--- config.mk ---
export PLATFORM = ihp-sg13g2
export DESIGN_NAME = fifo_access_sched
export DESIGN_NICKNAME = d
export VERILOG_FILES = /design/src/rtl/fifo_sched_pkg.sv /design/src/rtl/fifo_access_sched_tick_gen.sv /design/src/rtl/fifo_access_sched.sv
export SDC_FILE = /design/constraint.sdc
export NUM_CORES = 1
export LEC_CHECK = 0
export BUFFER_PORTS_ARGS = -buffer_cell sg13g2_buf_2
export CAP_MARGIN = 25
export CORE_ASPECT_RATIO = 1.25
export CORE_MARGIN = 25
export CORE_UTILIZATION = 40
export CTS_CLUSTER_DIAMETER = 200
export CTS_CLUSTER_SIZE = 8
export DETAILED_ROUTE_END_ITERATION = 6
export GPL_TIMING_DRIVEN = 1
export MAX_ROUTING_LAYER = Metal4
export PLACE_DENSITY_LB_ADDON = 0.25
export SYNTH_ARGS = -nofsm -noshare
export SYNTH_HDL_FRONTEND = slang
export SYNTH_SLANG_ARGS = --single-unit
--- constraint.sdc ---
create_clock -name clk -period 0.9 [get_ports clk]
set_input_delay 0.135 -clock clk [delete_from_list [all_inputs] [get_ports clk]]
set_output_delay 0.135 -clock clk [all_outputs]
set_load 0.02 [all_outputs]
--- src/rtl/fifo_sched_pkg.sv ---
// Shared types and constants for the FIFO access scheduler.
// Read-handshake state encoding, default data width and stall-counter width.
package fifo_sched_pkg;

    localparam int unsigned WIDTH_DEF   = 4;
    localparam int unsigned STALL_CNT_W = 8;

    typedef enum logic [1:0] {
        IDLE,
        ISSUE,
        VALID
    } rd_state_e;

endpackage

--- src/rtl/fifo_access_sched_tick_gen.sv ---
// Free-running modulo-DIV counter; tick_o is high on the last count of each period.
// Replaces the divided write/read clocks of the original FIFO wrapper.
module tick_gen #(
    parameter int unsigned DIV = 4
) (
    input  logic clk_i,
    input  logic reset_i,
    output logic tick_o
);

    localparam int unsigned CW = (DIV > 1) ? $clog2(DIV) : 1;
    localparam logic [CW-1:0] LAST = CW'(DIV - 1);

    logic [CW-1:0] cnt_q;

    always_ff @(posedge clk_i) begin
        if (reset_i) begin
            cnt_q <= '0;
        end else if (cnt_q == LAST) begin
            cnt_q <= '0;
        end else begin
            cnt_q <= cnt_q + 1'b1;
        end
    end

    assign tick_o = (cnt_q == LAST);

endmodule

--- src/rtl/fifo_access_sched.sv ---
// Single-clock scheduler in front of the 4-bit FIFO: round-robin write port sharing
// between two producers and a req/valid/ack sequenced read path, both paced by tick enables.
module fifo_access_sched
    import fifo_sched_pkg::*;
#(
    parameter int unsigned WIDTH  = WIDTH_DEF,
    parameter int unsigned WR_DIV = 4,
    parameter int unsigned RD_DIV = 6
) (
    input  logic                   clk,
    input  logic                   reset,
    input  logic                   req0,
    input  logic [WIDTH-1:0]       data0,
    input  logic                   req1,
    input  logic [WIDTH-1:0]       data1,
    output logic                   gnt0,
    output logic                   gnt1,
    input  logic                   fifo_full,
    input  logic                   fifo_empty,
    output logic                   fifo_wr_en,
    output logic [WIDTH-1:0]       fifo_wdata,
    output logic                   fifo_rd_en,
    input  logic [WIDTH-1:0]       fifo_rdata,
    input  logic                   rd_req,
    output logic                   rd_valid,
    output logic [WIDTH-1:0]       rd_data,
    input  logic                   rd_ack,
    output logic [STALL_CNT_W-1:0] wr_stall_cnt
);

    logic wr_tick;
    logic rd_tick;

    tick_gen #(.DIV(WR_DIV)) u_wr_tick (
        .clk_i  (clk),
        .reset_i(reset),
        .tick_o (wr_tick)
    );

    tick_gen #(.DIV(RD_DIV)) u_rd_tick (
        .clk_i  (clk),
        .reset_i(reset),
        .tick_o (rd_tick)
    );

    // ---------------- write arbiter ----------------
    logic                   gnt0_q, gnt0_d;
    logic                   gnt1_q, gnt1_d;
    logic                   wr_en_q, wr_en_d;
    logic [WIDTH-1:0]       wdata_q, wdata_d;
    logic [STALL_CNT_W-1:0] stall_q, stall_d;
    logic                   last1_q, last1_d;  // 1: producer 1 won most recently
    logic                   eff0, eff1;

    // A producer whose grant is showing this cycle has not yet had a chance to drop req.
    assign eff0 = req0 & ~gnt0_q;
    assign eff1 = req1 & ~gnt1_q;

    always_comb begin
        gnt0_d  = 1'b0;
        gnt1_d  = 1'b0;
        wr_en_d = 1'b0;
        wdata_d = '0;
        stall_d = stall_q;
        last1_d = last1_q;
        if (wr_tick && (eff0 || eff1)) begin
            if (fifo_full) begin
                if (stall_q != '1) begin
                    stall_d = stall_q + 1'b1;
                end
            end else if (eff0 && (!eff1 || last1_q)) begin
                gnt0_d  = 1'b1;
                wr_en_d = 1'b1;
                wdata_d = data0;
                last1_d = 1'b0;
            end else begin
                gnt1_d  = 1'b1;
                wr_en_d = 1'b1;
                wdata_d = data1;
                last1_d = 1'b1;
            end
        end
    end

    always_ff @(posedge clk) begin
        if (reset) begin
            gnt0_q  <= 1'b0;
            gnt1_q  <= 1'b0;
            wr_en_q <= 1'b0;
            wdata_q <= '0;
            stall_q <= '0;
            last1_q <= 1'b1;
        end else begin
            gnt0_q  <= gnt0_d;
            gnt1_q  <= gnt1_d;
            wr_en_q <= wr_en_d;
            wdata_q <= wdata_d;
            stall_q <= stall_d;
            last1_q <= last1_d;
        end
    end

    // ---------------- read sequencer ----------------
    rd_state_e        rd_state_q;
    logic             rd_en_q;
    logic             rd_valid_q;
    logic [WIDTH-1:0] rd_data_q;

    always_ff @(posedge clk) begin
        if (reset) begin
            rd_state_q <= IDLE;
            rd_en_q    <= 1'b0;
            rd_valid_q <= 1'b0;
            rd_data_q  <= '0;
        end else begin
            case (rd_state_q)
                IDLE: begin
                    if (rd_tick && rd_req && !fifo_empty) begin
                        rd_state_q <= ISSUE;
                        rd_en_q    <= 1'b1;
                    end
                end
                ISSUE: begin
                    rd_en_q    <= 1'b0;
                    rd_data_q  <= fifo_rdata;
                    rd_valid_q <= 1'b1;
                    rd_state_q <= VALID;
                end
                VALID: begin
                    if (rd_ack) begin
                        rd_valid_q <= 1'b0;
                        rd_state_q <= IDLE;
                    end
                end
                default: begin
                    rd_en_q    <= 1'b0;
                    rd_valid_q <= 1'b0;
                    rd_state_q <= IDLE;
                end
            endcase
        end
    end

    assign gnt0         = gnt0_q;
    assign gnt1         = gnt1_q;
    assign fifo_wr_en   = wr_en_q;
    assign fifo_wdata   = wdata_q;
    assign wr_stall_cnt = stall_q;
    assign fifo_rd_en   = rd_en_q;
    assign rd_valid     = rd_valid_q;
    assign rd_data      = rd_data_q;

endmodule

# After elaboration in Yosys (flattened, before gate mapping)
# Index checks and enable logic that the tools add are counted.
[op_classes]
n_addsub = 3
n_mul = 0
n_div = 0
magnitude_cmp = 0
eq_ne = 7
n_shift = 0
n_mux = 11
bitwise = 8
n_reduce_logical = 18
[op_table]
columns = ["op", "n"]
rows = [
  ["8-bit by 1-bit adder with 8-bit output (second input constant)", 1],
  ["8-bit inequality test (second input constant)", 1],
  ["2-bit AND reduction", 4],
  ["1-bit inverter", 6],
  ["2-bit one-hot mux with 3 select lines", 1],
  ["2-bit OR reduction", 3],
  ["1-bit 2-to-1 mux", 5],
  ["2-bit == test (second input constant)", 2],
  ["1-bit logical AND", 4],
  ["2-bit 2-to-1 mux", 2],
  ["4-bit 2-to-1 mux", 1],
  ["2-bit inequality test (second input constant)", 2],
  ["3-bit by 1-bit adder with 3-bit output (second input constant)", 1],
  ["3-bit == test (second input constant)", 1],
  ["1-bit one-hot mux with 3 select lines", 1],
  ["3-bit AND reduction", 1],
  ["3-bit OR reduction", 1],
  ["2-bit by 1-bit adder with 2-bit output (second input constant)", 1],
  ["1-bit bitwise AND", 2],
  ["2-bit by 1-bit == test with 1-bit output (second input constant)", 1],
  ["1-bit logical NOT", 2],
  ["2-bit logical NOT", 1],
  ["1-bit logical OR", 2],
  ["1-bit one-hot mux with 2 select lines", 1],
]
[word_totals]
reg_bits = 29
latchBits = 0
ramBits = 0
rom_bits = 0
in_bits = 20
output_inout_bits = 21
mem_count = 0

# Logic depth before layout (Yosys ltp)
# Gate-level depths: netlist of the first run.
[depth]
ltp_word = 6
mapped_depth = 5
ltp_nobuf = 4

# By module
# A second synthesis of the first run with hierarchy kept.
[hier_totals]
cells_unflattened = 134
hier_area_um2 = 2460.3
[by_module_without_submodules]
columns = ["mod", "n_inst", "cells_each", "area_each_um2", "seq_area_each_um2"]
rows = [
  ["fifo_access_sched", 1, 113, 2077.5, 1175.7],
  ["tick_gen (u_rd_tick)", 1, 14, 239.5, 147.0],
  ["tick_gen (u_wr_tick)", 1, 7, 143.3, 98.0],
]

# Worst setup path before layout of the first run
# OpenSTA, ideal clock, no wires.
[synth_path]
path_kind = "reg-to-reg"
from = "reg stall_q[0], in the netlist wr_stall_cnt[0]"
to = "reg stall_q[6], in the netlist wr_stall_cnt[6]"
t_arrival_ns = 0.887
required_time_ns = 0.778
setup_slack_ns = -0.109
stages_incl_launch_ff = 5
path_buffers = 0
synth_period_minus_slack_ns = 1.009
cell_sequence = "dfrbpq_1 > nand4_1 > or2_1 > nor3_1 > mux2_1"
[synth_via]
elab_chain_len = 2
word_cells_on_any_way = 3
[synth_rtl]
columns = ["element", "line_no", "text"]
rows = [
  ["start: declaration", "fifo_access_sched.sv:51", "logic [STALL_CNT_W-1:0] stall_q, stall_d;"],
  ["start signal: assignment", "fifo_access_sched.sv:98", "stall_q <= stall_d;"],
  ["branches (longest 2 deep; another with 8-bit by 1-bit adder with 8-bit output)", "-", ""],
]
# Several ways; the timed one is not identified.
# A chain may end at the register's enable or synchronous reset.

# Worst setup path in the final report of the first run
[layout_path]
from = "reg gnt1_q, in the netlist gnt1"
to = "reg stall_q[1], in the netlist wr_stall_cnt[1]"
[layout_via]
elab_chain_len = 5
[layout_rtl]
columns = ["element", "line_no", "text"]
rows = [
  ["start: declaration", "fifo_access_sched.sv:48", "logic gnt1_q, gnt1_d;"],
  ["start signal: assignment", "fifo_access_sched.sv:95", "gnt1_q <= gnt1_d;"],
  ["1-bit inverter", "fifo_access_sched.sv:57", "assign eff1 = req1 & ~gnt1_q;"],
  ["1-bit bitwise AND", "fifo_access_sched.sv:57", ""],
  ["1-bit logical OR", "fifo_access_sched.sv:66", "if (wr_tick && (eff0 || eff1)) begin"],
  ["1-bit logical AND", "fifo_access_sched.sv:66", ""],
  ["3-bit AND reduction (no source line)", "-", ""],
]
# No other way between the ends.

==> results of run 1 <==
[what timing repair did]
action / CTS / global route
setup buffers: 5 / 5
setup endpoints to repair: 11 / 15
cloned: 0 / 0
pin swaps: 2 / 5
hold endpoints to repair: 0 / 0
resized for setup: 3 / 4
[metrics by stage]
stage,power (µW),util [%],worst slack [ps]
3_5_place_dp,1910,55.1,-61.6
4_1_cts,2630,58.9,-50.1
3_3_place_gp,1910,55.1,-47.4
5_1_grt,2710,60.1,-135
6_report,2610,60.1,-72.4
2_1_floorplan,1860,-,-39.5
[cells in the final DEF (no fill, tap or decap)]
cell type / count
buf_2: 41
tiehi: 29
buf_1: 27
dfrbpq_1: 23
nor2_1: 17
a21oi_1: 12
inv_1: 12
buf_4: 12
nor2b_1: 11
mux2_1: 10
nand2_1: 9
dfrbpq_2: 6
nor3_2: 5
nand2b_1: 4
nor3_1: 3
nand4_1: 3
o21ai_1: 3
or2_1: 3
nand3_1: 2
nand3b_1: 2
a21oi_2: 2
nand2b_2: 1
a21o_2: 1
nor4_2: 1
or3_1: 1
xnor2_1: 1
and2_1: 1
nor4_1: 1
buf_8: 1
[sequential cells by signal, indices dropped and copies added, names as in the netlist]
name / count
wr_stall_cnt: 8
fifo_wdata: 4
rd_data: 4
u_rd_tick.cnt_q: 3
rd_state_q: 2
u_wr_tick.cnt_q: 2
fifo_rd_en: 1
fifo_wr_en: 1
gnt0: 1
gnt1: 1
last1_q: 1
rd_valid: 1
[cells by family (layout without fill, tap and decap cells)]
kind of cell / after synthesis / after routing
buf+inv: 14 / 93
other cells: 1 / 29
compound gates: 18 / 18
simple gates: 64 / 64
flops: 29 / 29
mux: 10 / 10
xor+xnor: 1 / 1
[synthesized netlist by cell type]
cell type   n
mux2_1     10
nor2b_1    11
a21o_1      1
buf_4       1
nand3b_1    2
nand4_1     3
inv_1       9
nor3_1      7
or3_1       1
dfrbpq_1   29
buf_1       3
nand2b_1    5
nand3_1     2
nor3_2      1
tiehi       1
and2_1      1
buf_2       1
o21ai_1     3
nor4_1      2
or2_1       3
xnor2_1     1
a21oi_1    14
nor2_1     17
nand2_1     9
[final cells by class]
cell class              count  area share [%]
clock inverters             3           0.473
flip-flops and latches     29            41.4
tie cells                  29            6.09
clock buffers              10            3.99
repair buffers             71            18.2
inverters                   9            1.42
multi-input cells          93            28.4
[per-layer routing]
layer,track usage [%],vias up,wire (µm)
Metal2,12.1,440,3100
Metal1,-,664,-
Metal3,5.53,11,1700
Metal4,0,0,34
Metal5,-,-,0
[worst min-delay path, stage by stage]
cell and delay, ps:
buf_2 60, nand2_1 30, a21oi_1 50
[worst max path at each step]
stage                                        from                      endpoint  slack [ps]  cells past startpoint
global placement                        fifo_full  wr_stall_cnt[2]$_SDFFE_PP0P_         -50                      5
finish                            gnt1$_SDFF_PP0_  wr_stall_cnt[1]$_SDFFE_PP0P_         -70                      5
global route        u_wr_tick.cnt_q[1]$_SDFF_PP0_  wr_stall_cnt[1]$_SDFFE_PP0P_        -130                      5
detailed placement                      fifo_full  wr_stall_cnt[3]$_SDFFE_PP0P_         -60                      5
floorplan                         gnt1$_SDFF_PP0_  wr_stall_cnt[3]$_SDFFE_PP0P_         -40                      5
CTS                  wr_stall_cnt[3]$_SDFFE_PP0P_  wr_stall_cnt[6]$_SDFFE_PP0P_         -50                      5
[power groups by stage]
stage	Sequential, µW	Clock [µW]	Combinational, µW
2_1_floorplan	1790	0	72.2
3_3_place_gp	1790	0	123
3_5_place_dp	1790	0	126
4_1_cts	1770	728	129
5_1_grt	1770	789	152
6_report	1770	703	136
==> impl_metrics.json, run 1 <==
{
  "rr_startpoint": "gnt1$_SDFF_PP0_",
  "dpl.cell_count": 221,
  "portBuffers": 40,
  "hold_violations": 0,
  "clkLatencyLatePin_ps": 220,
  "ant_nets": 0,
  "numCtsBuffers": 9,
  "ctsLongestPathBuffers": 2,
  "synth_comb_area_leader": "simple AND/OR/NAND/NOR gates",
  "drive_gt1_share_pct": 28.7,
  "via_per_inst": 4.57,
  "start_util_pct": 42.6,
  "fin_skew_ps": 6.61,
  "gp_congestion": 0.623,
  "min_to": "rd_data[0]$_SDFFE_PP0P_",
  "clk_pin_slew_worst_paths_ps": 40,
  "drt_iter0_markers": 86,
  "synth_cell_types": 24,
  "fp.dieW_um": 120,
  "seq_power_share_pct": 67.8,
  "worst_slew_pin_slew_ps": 185,
  "synth_warnings": 1,
  "switchingPower_uw": 390,
  "holdPathStages": 3,
  "cp_top_family": "simple AND/OR/NAND/NOR gates",
  "num_antenna_cells": 0,
  "wl_um": 4840,
  "ys_seq_area_share_pct": 58.1,
  "synthMuxAreaShare_pct": 7.42,
  "p_comb_share_pct": 5.2,
  "worstPathRequired_ps": 1010,
  "post_synth.cell_area_avg_um2": 17.9,
  "relSlewSlack_pct": 92.6,
  "place_area_um2": 3160,
  "fanout_violations": 0,
  "yosysTopAreaCell": "dfrbpq_1",
  "rr_endpoint": "wr_stall_cnt[1]$_SDFFE_PP0P_",
  "num_rows": 22,
  "pin_count": 41,
  "regArea_um2": 1430,
  "sw_frac_of_total_pct": 14.9,
  "grt_overflow_total": 0,
  "synthSimpleGateAreaFrac_pct": 22.9,
  "coreArea_um2": 5750,
  "tapCellCount": 0,
  "worstHoldPathType": "input port to flip-flop",
  "slowest_delay_ps": 190,
  "worst_path_max_delay_cell": "a21o_2",
  "syn-cell-area_um2": 2450,
  "cts_tree": "done",
  "max-cap-violations": 0,
  "fin_cells": 244,
  "outcome": "finished, violations left",
  "path_max_fanout": 5,
  "grt_start_max_net_pins": 9,
  "leakage_uw": 0.160,
  "grt_pass1_vias": 1172,
  "cts_root_buf": "buf_4",
  "violations": "setup timing",
  "r2r_cells": 5,
  "track_usage_pct": 5.84,
  "die_area_um2": 16500,
  "dp_hpwl_um": 3810,
  "hold_buffers": 0,
  "drtPass1Iterations": 4,
  "clock_sinks": 29,
  "rsz0062_at_grt": "true",
  "slew_viol_final": 0,
  "post-route-min-period_ps": 972,
  "synthTopCellsByArea": "dfrbpq_1 (58%), mux2_1 (7.4%), a21oi_1 (5.2%)",
  "synth_xor_area_share_pct": 0.593,
  "ctsHtreeMaxLevel": 3,
  "report.final.setup_viol": 7,
  "worstPathArrival_ps": 1080,
  "peakVddDrop_uv": 5090,
  "r2r_setup_slack_ps": -70,
  "syn_inst": 137,
  "grt_pass1_wl_um": 7370,
  "dieHeight_um": 137,
  "cellPowerDensity_nw_per_um2": 755,
  "internal-power_uw": 2220,
  "cp.buffers_inverters": 1,
  "drcViolationCount": 0,
  "multi_input_area_um2": 982,
  "max_freq_ghz": 1.03,
  "critical_path_class": "flip-flop to flip-flop",
  "layout_worst_path_cycle_share_pct": 108,
  "grt_antenna_before_repair": 0,
  "end_kind": "flip-flop",
  "cp_cell_sequence": "nand2b_2 -> a21o_2 -> buf_1 -> nor3_2 -> mux2_1",
  "fin_ws_ps": -72.4,
  "tns_ps": -293,
  "min-delay-start": "fifo_rdata[0]",
  "syn_to_final_growth_pct": 41.2,
  "final_nets": 262,
  "clock_power_share_pct": 27.0,
  "synth-seq-cells": 29,
  "avgRoutedWirePerCell_um": 19.8,
  "synth-compound-area-share_pct": 6.82,
  "fin_area_um2": 3450,
  "cp-start-kind": "flip-flop",
  "vias": 1115,
  "whs_ps": 83.5,
  "synth_top_area_share_pct": 58.1,
  "fillCellCount": 313
}
Power figures use the tool's default switching activity.
==> inputs of run 2 (changes only) <==
Settings changed: BUFFER_PORTS_ARGS -buffer_cell sg13g2_buf_2 to default, DONT_BUFFER_PORTS from default to 1.
==> run 2 against run 1 <==
Compared with the run above:
- the run still ends with setup timing unresolved
- critical endpoint is now wr_stall_cnt[3]$_SDFFE_PP0P_
- sequential power about the same
- clock power up 2%
- via count fell by 8.3%
- sequential share of layout area rose by 4.8 points
- largest power group unchanged
- critical path depth down 1
- critical path type unchanged
- count of clock-buffer cells in the layout grew 1
- flip-flop and latch count is the same
==> impl_metrics.json, run 2 (synthesized netlist as in run 1, its figures left out) <==
{
  "drt_iter0_markers": 43,
  "routed-wl-metal4_um": 49,
  "cellPowerDensity_nw_per_um2": 837,
  "holdPathStages": 2,
  "wl_um": 4760,
  "grt_start_max_net_pins": 15,
  "final_nets": 220,
  "drcViolationCount": 0,
  "via_per_inst": 5.04,
  "tns_ps": -223,
  "track_usage_pct": 5.71,
  "crit_end": "wr_stall_cnt[3]$_SDFFE_PP0P_",
  "relSlewSlack_pct": 92.0,
  "post-place-ws_ps": -79.9,
  "grt_pass1_wl_um": 7160,
  "end_kind": "flip-flop",
  "leakage_uw": 0.177,
  "drtPass1Iterations": 4,
  "avgRoutedWirePerCell_um": 23.4,
  "grt_overflow_total": 0,
  "pin_count": 41,
  "layout_commonest_cell": "tiehi",
  "fin_skew_ps": 4.29,
  "tapCellCount": 0,
  "gp_congestion": 0.626,
  "rr_startpoint": "gnt1$_SDFF_PP0_",
  "peakVddDrop_uv": 7880,
  "largest_reg_flops": 8,
  "grt_antenna_before_repair": 0,
  "num_rows": 22,
  "clkLatencyLatePin_ps": 210,
  "worstPathRequired_ps": 1000,
  "fp.dieW_um": 120,
  "r2r_cells": 4,
  "max-cap-violations": 0,
  "syn_to_final_growth_pct": 26.6,
  "slew_viol_final": 0,
  "outcome": "finished, violations left",
  "rsz0062_at_grt": "true",
  "cts_tree": "done",
  "clock_sinks": 29,
  "clk_pin_slew_worst_paths_ps": 40,
  "whs_ps": 32.1,
  "rr_endpoint": "wr_stall_cnt[3]$_SDFFE_PP0P_",
  "report.final.setup_viol": 7,
  "ctsHtreeMaxLevel": 3,
  "fin_ws_ps": -45.7,
  "violations": "setup timing",
  "hold_violations": 0,
  "ant_nets": 0,
  "top_layer": "Metal4",
  "fanout_violations": 0,
  "cp-start-kind": "flip-flop",
  "grt_pass1_vias": 1023,
  "path_max_fanout": 7,
  "dp_hpwl_um": 3620,
  "r2r_setup_slack_ps": -50,
  "post-route-min-period_ps": 946,
  "drive_gt1_share_pct": 16.7,
  "die_area_um2": 16500,
  "max_freq_ghz": 1.06,
  "fin_util_pct": 53.9,
  "worstHoldPathType": "input port to flip-flop",
  "layout_worst_path_cycle_share_pct": 105,
  "cts_root_buf": "buf_4",
  "numCtsBuffers": 9,
  "vias": 1023,
  "routed-wl-metal3_um": 1770,
  "layout_common_cells": "tiehi (29), dfrbpq_1 (23), buf_1 (21)",
  "dieHeight_um": 137,
  "coreArea_um2": 5750,
  "power_uw": 2590,
  "critical_path.startpoint": "gnt1$_SDFF_PP0_",
  "start_util_pct": 42.6,
  "worst_slew_pin_slew_ps": 200,
  "num_antenna_cells": 0,
  "ctsLongestPathBuffers": 2,
  "critical_path_class": "flip-flop to flip-flop",
  "routedLengthmetal2_um": 2940,
  "worstPathArrival_ps": 1040,
  "portBuffers": 0
}
-- run 2: worst min path at each step --
stage | end | startpoint
final | rd_data[2]$_SDFFE_PP0P_ | fifo_rdata[2]
after global routing | last1_q$_SDFFE_PP1P_ | reset
after CTS | rd_data[2]$_SDFFE_PP0P_ | fifo_rdata[2]
after detailed placement | u_rd_tick.cnt_q[2]$_SDFF_PP0_ | reset
after global placement | u_rd_tick.cnt_q[2]$_SDFF_PP0_ | reset
after floorplan | rd_data[0]$_SDFFE_PP0P_ | fifo_rdata[0]
-- run 2: report_power, final --
group	internal, µW	switching, µW
sequential	1760	9.48
combinational	48.8	52.1
clock	400	320
total	2210	381
-- run 2: critical path, stage by stage, from the launching register on --
cell	delay (ps)
dfrbpq_2	180
nand2b_2	110
a21o_2	190
nor4_2	150
mux2_1	190
-- run 2: layer usage --
metal / vias up / global-route usage [%]
Metal5: - / -
Metal4: 0 / 0
Metal3: 16 / 5.86
Metal1: 581 / -
Metal2: 426 / 11.2
-- run 2: area by class of cell --
| type | count | area, µm² |
|---|---|---|
| clock buffers | 11 | 145 |
| clock inverters | 3 | 16.3 |
| fillers | 334 | 2650 |
| inverters | 9 | 49.0 |
| multi-input cells | 93 | 978 |
| flip-flops and latches | 29 | 1430 |
| tie cells | 29 | 210 |
| repair buffers | 29 | 267 |
-- run 2: metrics by stage --
step	area, µm²	cells
final	3100	203
after detailed placement	2790	178
after floorplan	2680	165
after global placement	2790	178
after global routing	3100	203
after CTS	3000	195
-- run 2: timing repair --
item / CTS / global route
gates resized for setup: 4 / 8
pin swaps: 1 / 10
setup endpoints to repair: 11 / 15
setup buffers: 2 / 8
hold buffers: 1 / 0
cloned: 0 / 0
endpoints found under the hold margin: 14 / 0
==> inputs of run 3 (changes only) <==
Settings changed: RECOVER_POWER from default to 50.
==> run 3 against run 2 <==
Compared with the run above:
- cell count unchanged
- worst hold slack about the same
- critical path type unchanged
- final area about the same
- largest cell class unchanged
- clock power about the same
- flip-flop and latch count unchanged
- count of clock-buffer cells in the layout unchanged
- power about the same
- sequential share of layout area about the same
- the run still ends with setup timing unresolved
- routed wire length down 0.13%
- die area unchanged
- critical endpoint unchanged
- first-iteration DRC count down 2.3%
- largest power group unchanged
==> impl_metrics.json, run 3 (synthesized netlist as in run 1, its figures left out) <==
{
  "outcome": "finished, violations left",
  "violations": "setup timing",
  "max_freq_ghz": 1.06,
  "fin_ws_ps": -45.8,
  "ant_nets": 0,
  "worstPathRequired_ps": 1000,
  "layout_common_cells": "tiehi (29), dfrbpq_1 (23), buf_1 (22)",
  "clk_pin_slew_worst_paths_ps": 40,
  "coreArea_um2": 5750,
  "peakVddDrop_uv": 7880,
  "fanout_violations": 0,
  "syn_to_final_growth_pct": 26.6,
  "largest_reg_flops": 8,
  "routed-wl-metal4_um": 49,
  "clock_sinks": 29,
  "drcViolationCount": 0,
  "relSlewSlack_pct": 92.0,
  "cp-start-kind": "flip-flop",
  "layout_commonest_cell": "tiehi",
  "grt_antenna_before_repair": 0,
  "worstPathArrival_ps": 1040,
  "grt_overflow_total": 0,
  "path_max_fanout": 7,
  "critical_path_class": "flip-flop to flip-flop",
  "routed-wl-metal3_um": 1770,
  "num_rows": 22,
  "avgRoutedWirePerCell_um": 23.4,
  "track_usage_pct": 5.71,
  "cts_root_buf": "buf_4",
  "pin_count": 41,
  "dieHeight_um": 137,
  "numCtsBuffers": 9,
  "start_util_pct": 42.6,
  "routedLengthmetal2_um": 2930,
  "gp_congestion": 0.626,
  "report.final.setup_viol": 7,
  "max-cap-violations": 0,
  "grt_start_max_net_pins": 15,
  "end_kind": "flip-flop",
  "cts_tree": "done",
  "leakage_uw": 0.177,
  "ctsHtreeMaxLevel": 3,
  "r2r_setup_slack_ps": -50,
  "dpl.cell_count": 178,
  "slew_viol_final": 0,
  "ctsLongestPathBuffers": 2,
  "wl_um": 4750,
  "tapCellCount": 0,
  "rsz0062_at_grt": "true",
  "fin_cells": 203,
  "drive_gt1_share_pct": 16.3,
  "grt_pass1_wl_um": 7160,
  "cellPowerDensity_nw_per_um2": 837,
  "top_layer": "Metal4",
  "vias": 1026,
  "fin_skew_ps": 4.29,
  "power_uw": 2590,
  "clkLatencyLatePin_ps": 210,
  "num_antenna_cells": 0,
  "worstHoldPathType": "input port to flip-flop",
  "grt_pass1_vias": 1023,
  "hold_violations": 0,
  "worst_slew_pin_slew_ps": 200,
  "drtPass1Iterations": 4,
  "die_area_um2": 16500,
  "final_nets": 220,
  "drt_iter0_markers": 42,
  "dp_hpwl_um": 3620,
  "via_per_inst": 5.05,
  "post-route-min-period_ps": 946,
  "fp.dieW_um": 120,
  "layout_worst_path_cycle_share_pct": 105,
  "portBuffers": 0
}
## run 3: cell types whose count changed in the layout (fill, tap and decap cells not counted)
cell | previous run | this run
buf_1 | 21 | 22
buf_2 | 5 | 4
## run 3: where the power goes
group          total (µW)  switching, µW  internal (µW)
combinational         101           52.1           48.7
clock                 721            321            400
sequential           1770           9.39           1760
total                2590            382           2210
## run 3: path summary, 6_finish.rpt
path,startpoint,to,cells past startpoint
worst max-delay path,gnt1$_SDFF_PP0_,wr_stall_cnt[3]$_SDFFE_PP0P_,4
worst min-delay path,fifo_rdata[2],rd_data[2]$_SDFFE_PP0P_,2
worst max register to register,gnt1$_SDFF_PP0_,wr_stall_cnt[3]$_SDFFE_PP0P_,4
worst min register to register,u_rd_tick.cnt_q[0]$_SDFF_PP0_,u_rd_tick.cnt_q[0]$_SDFF_PP0_,1
## run 3: repair_timing
action                                  in CTS  in global routing
gates resized for setup                      4                  8
hold buffers                                 1                  0
pin swaps                                    1                 10
endpoints found under the setup margin      11                 15
hold endpoints to repair                    14                  0
setup buffers                                2                  8
## run 3: routing by layer
layer | track usage (%) | vias up
Metal5 | - | -
Metal4 | 0 | 0
Metal3 | 5.86 | 16
Metal2 | 11.2 | 429
Metal1 | - | 581
## run 3: per-stage QoR
stage                     hold WS [ps]  instance area, µm²  setup slack (ps)  TNS [ps]  utilization, %
after floorplan                    241                2680             -39.5      -169               -
after global placement             201                2790             -42.7      -166            48.5
after detailed placement           202                2790             -79.9      -383            48.5
after CTS                         22.2                3000             -67.7      -276            52.1
after global routing              15.5                3100              -127     -1040            53.9
final                             32.1                3100             -45.8      -222            53.9
## run 3: worst max-delay path, stage by stage (launching register included)
cell      delay (ps)
dfrbpq_2         180
nand2b_2         110
a21o_2           190
nor4_2           150
mux2_1           190
## run 3: layout make-up
cell class,instances,area [µm²]
multi-input cells,93,978
flip-flops and latches,29,1430
clock inverters,3,16.3
repair buffers,29,265
clock buffers,11,145
inverters,9,49.0
fillers,335,2650
tie cells,29,210
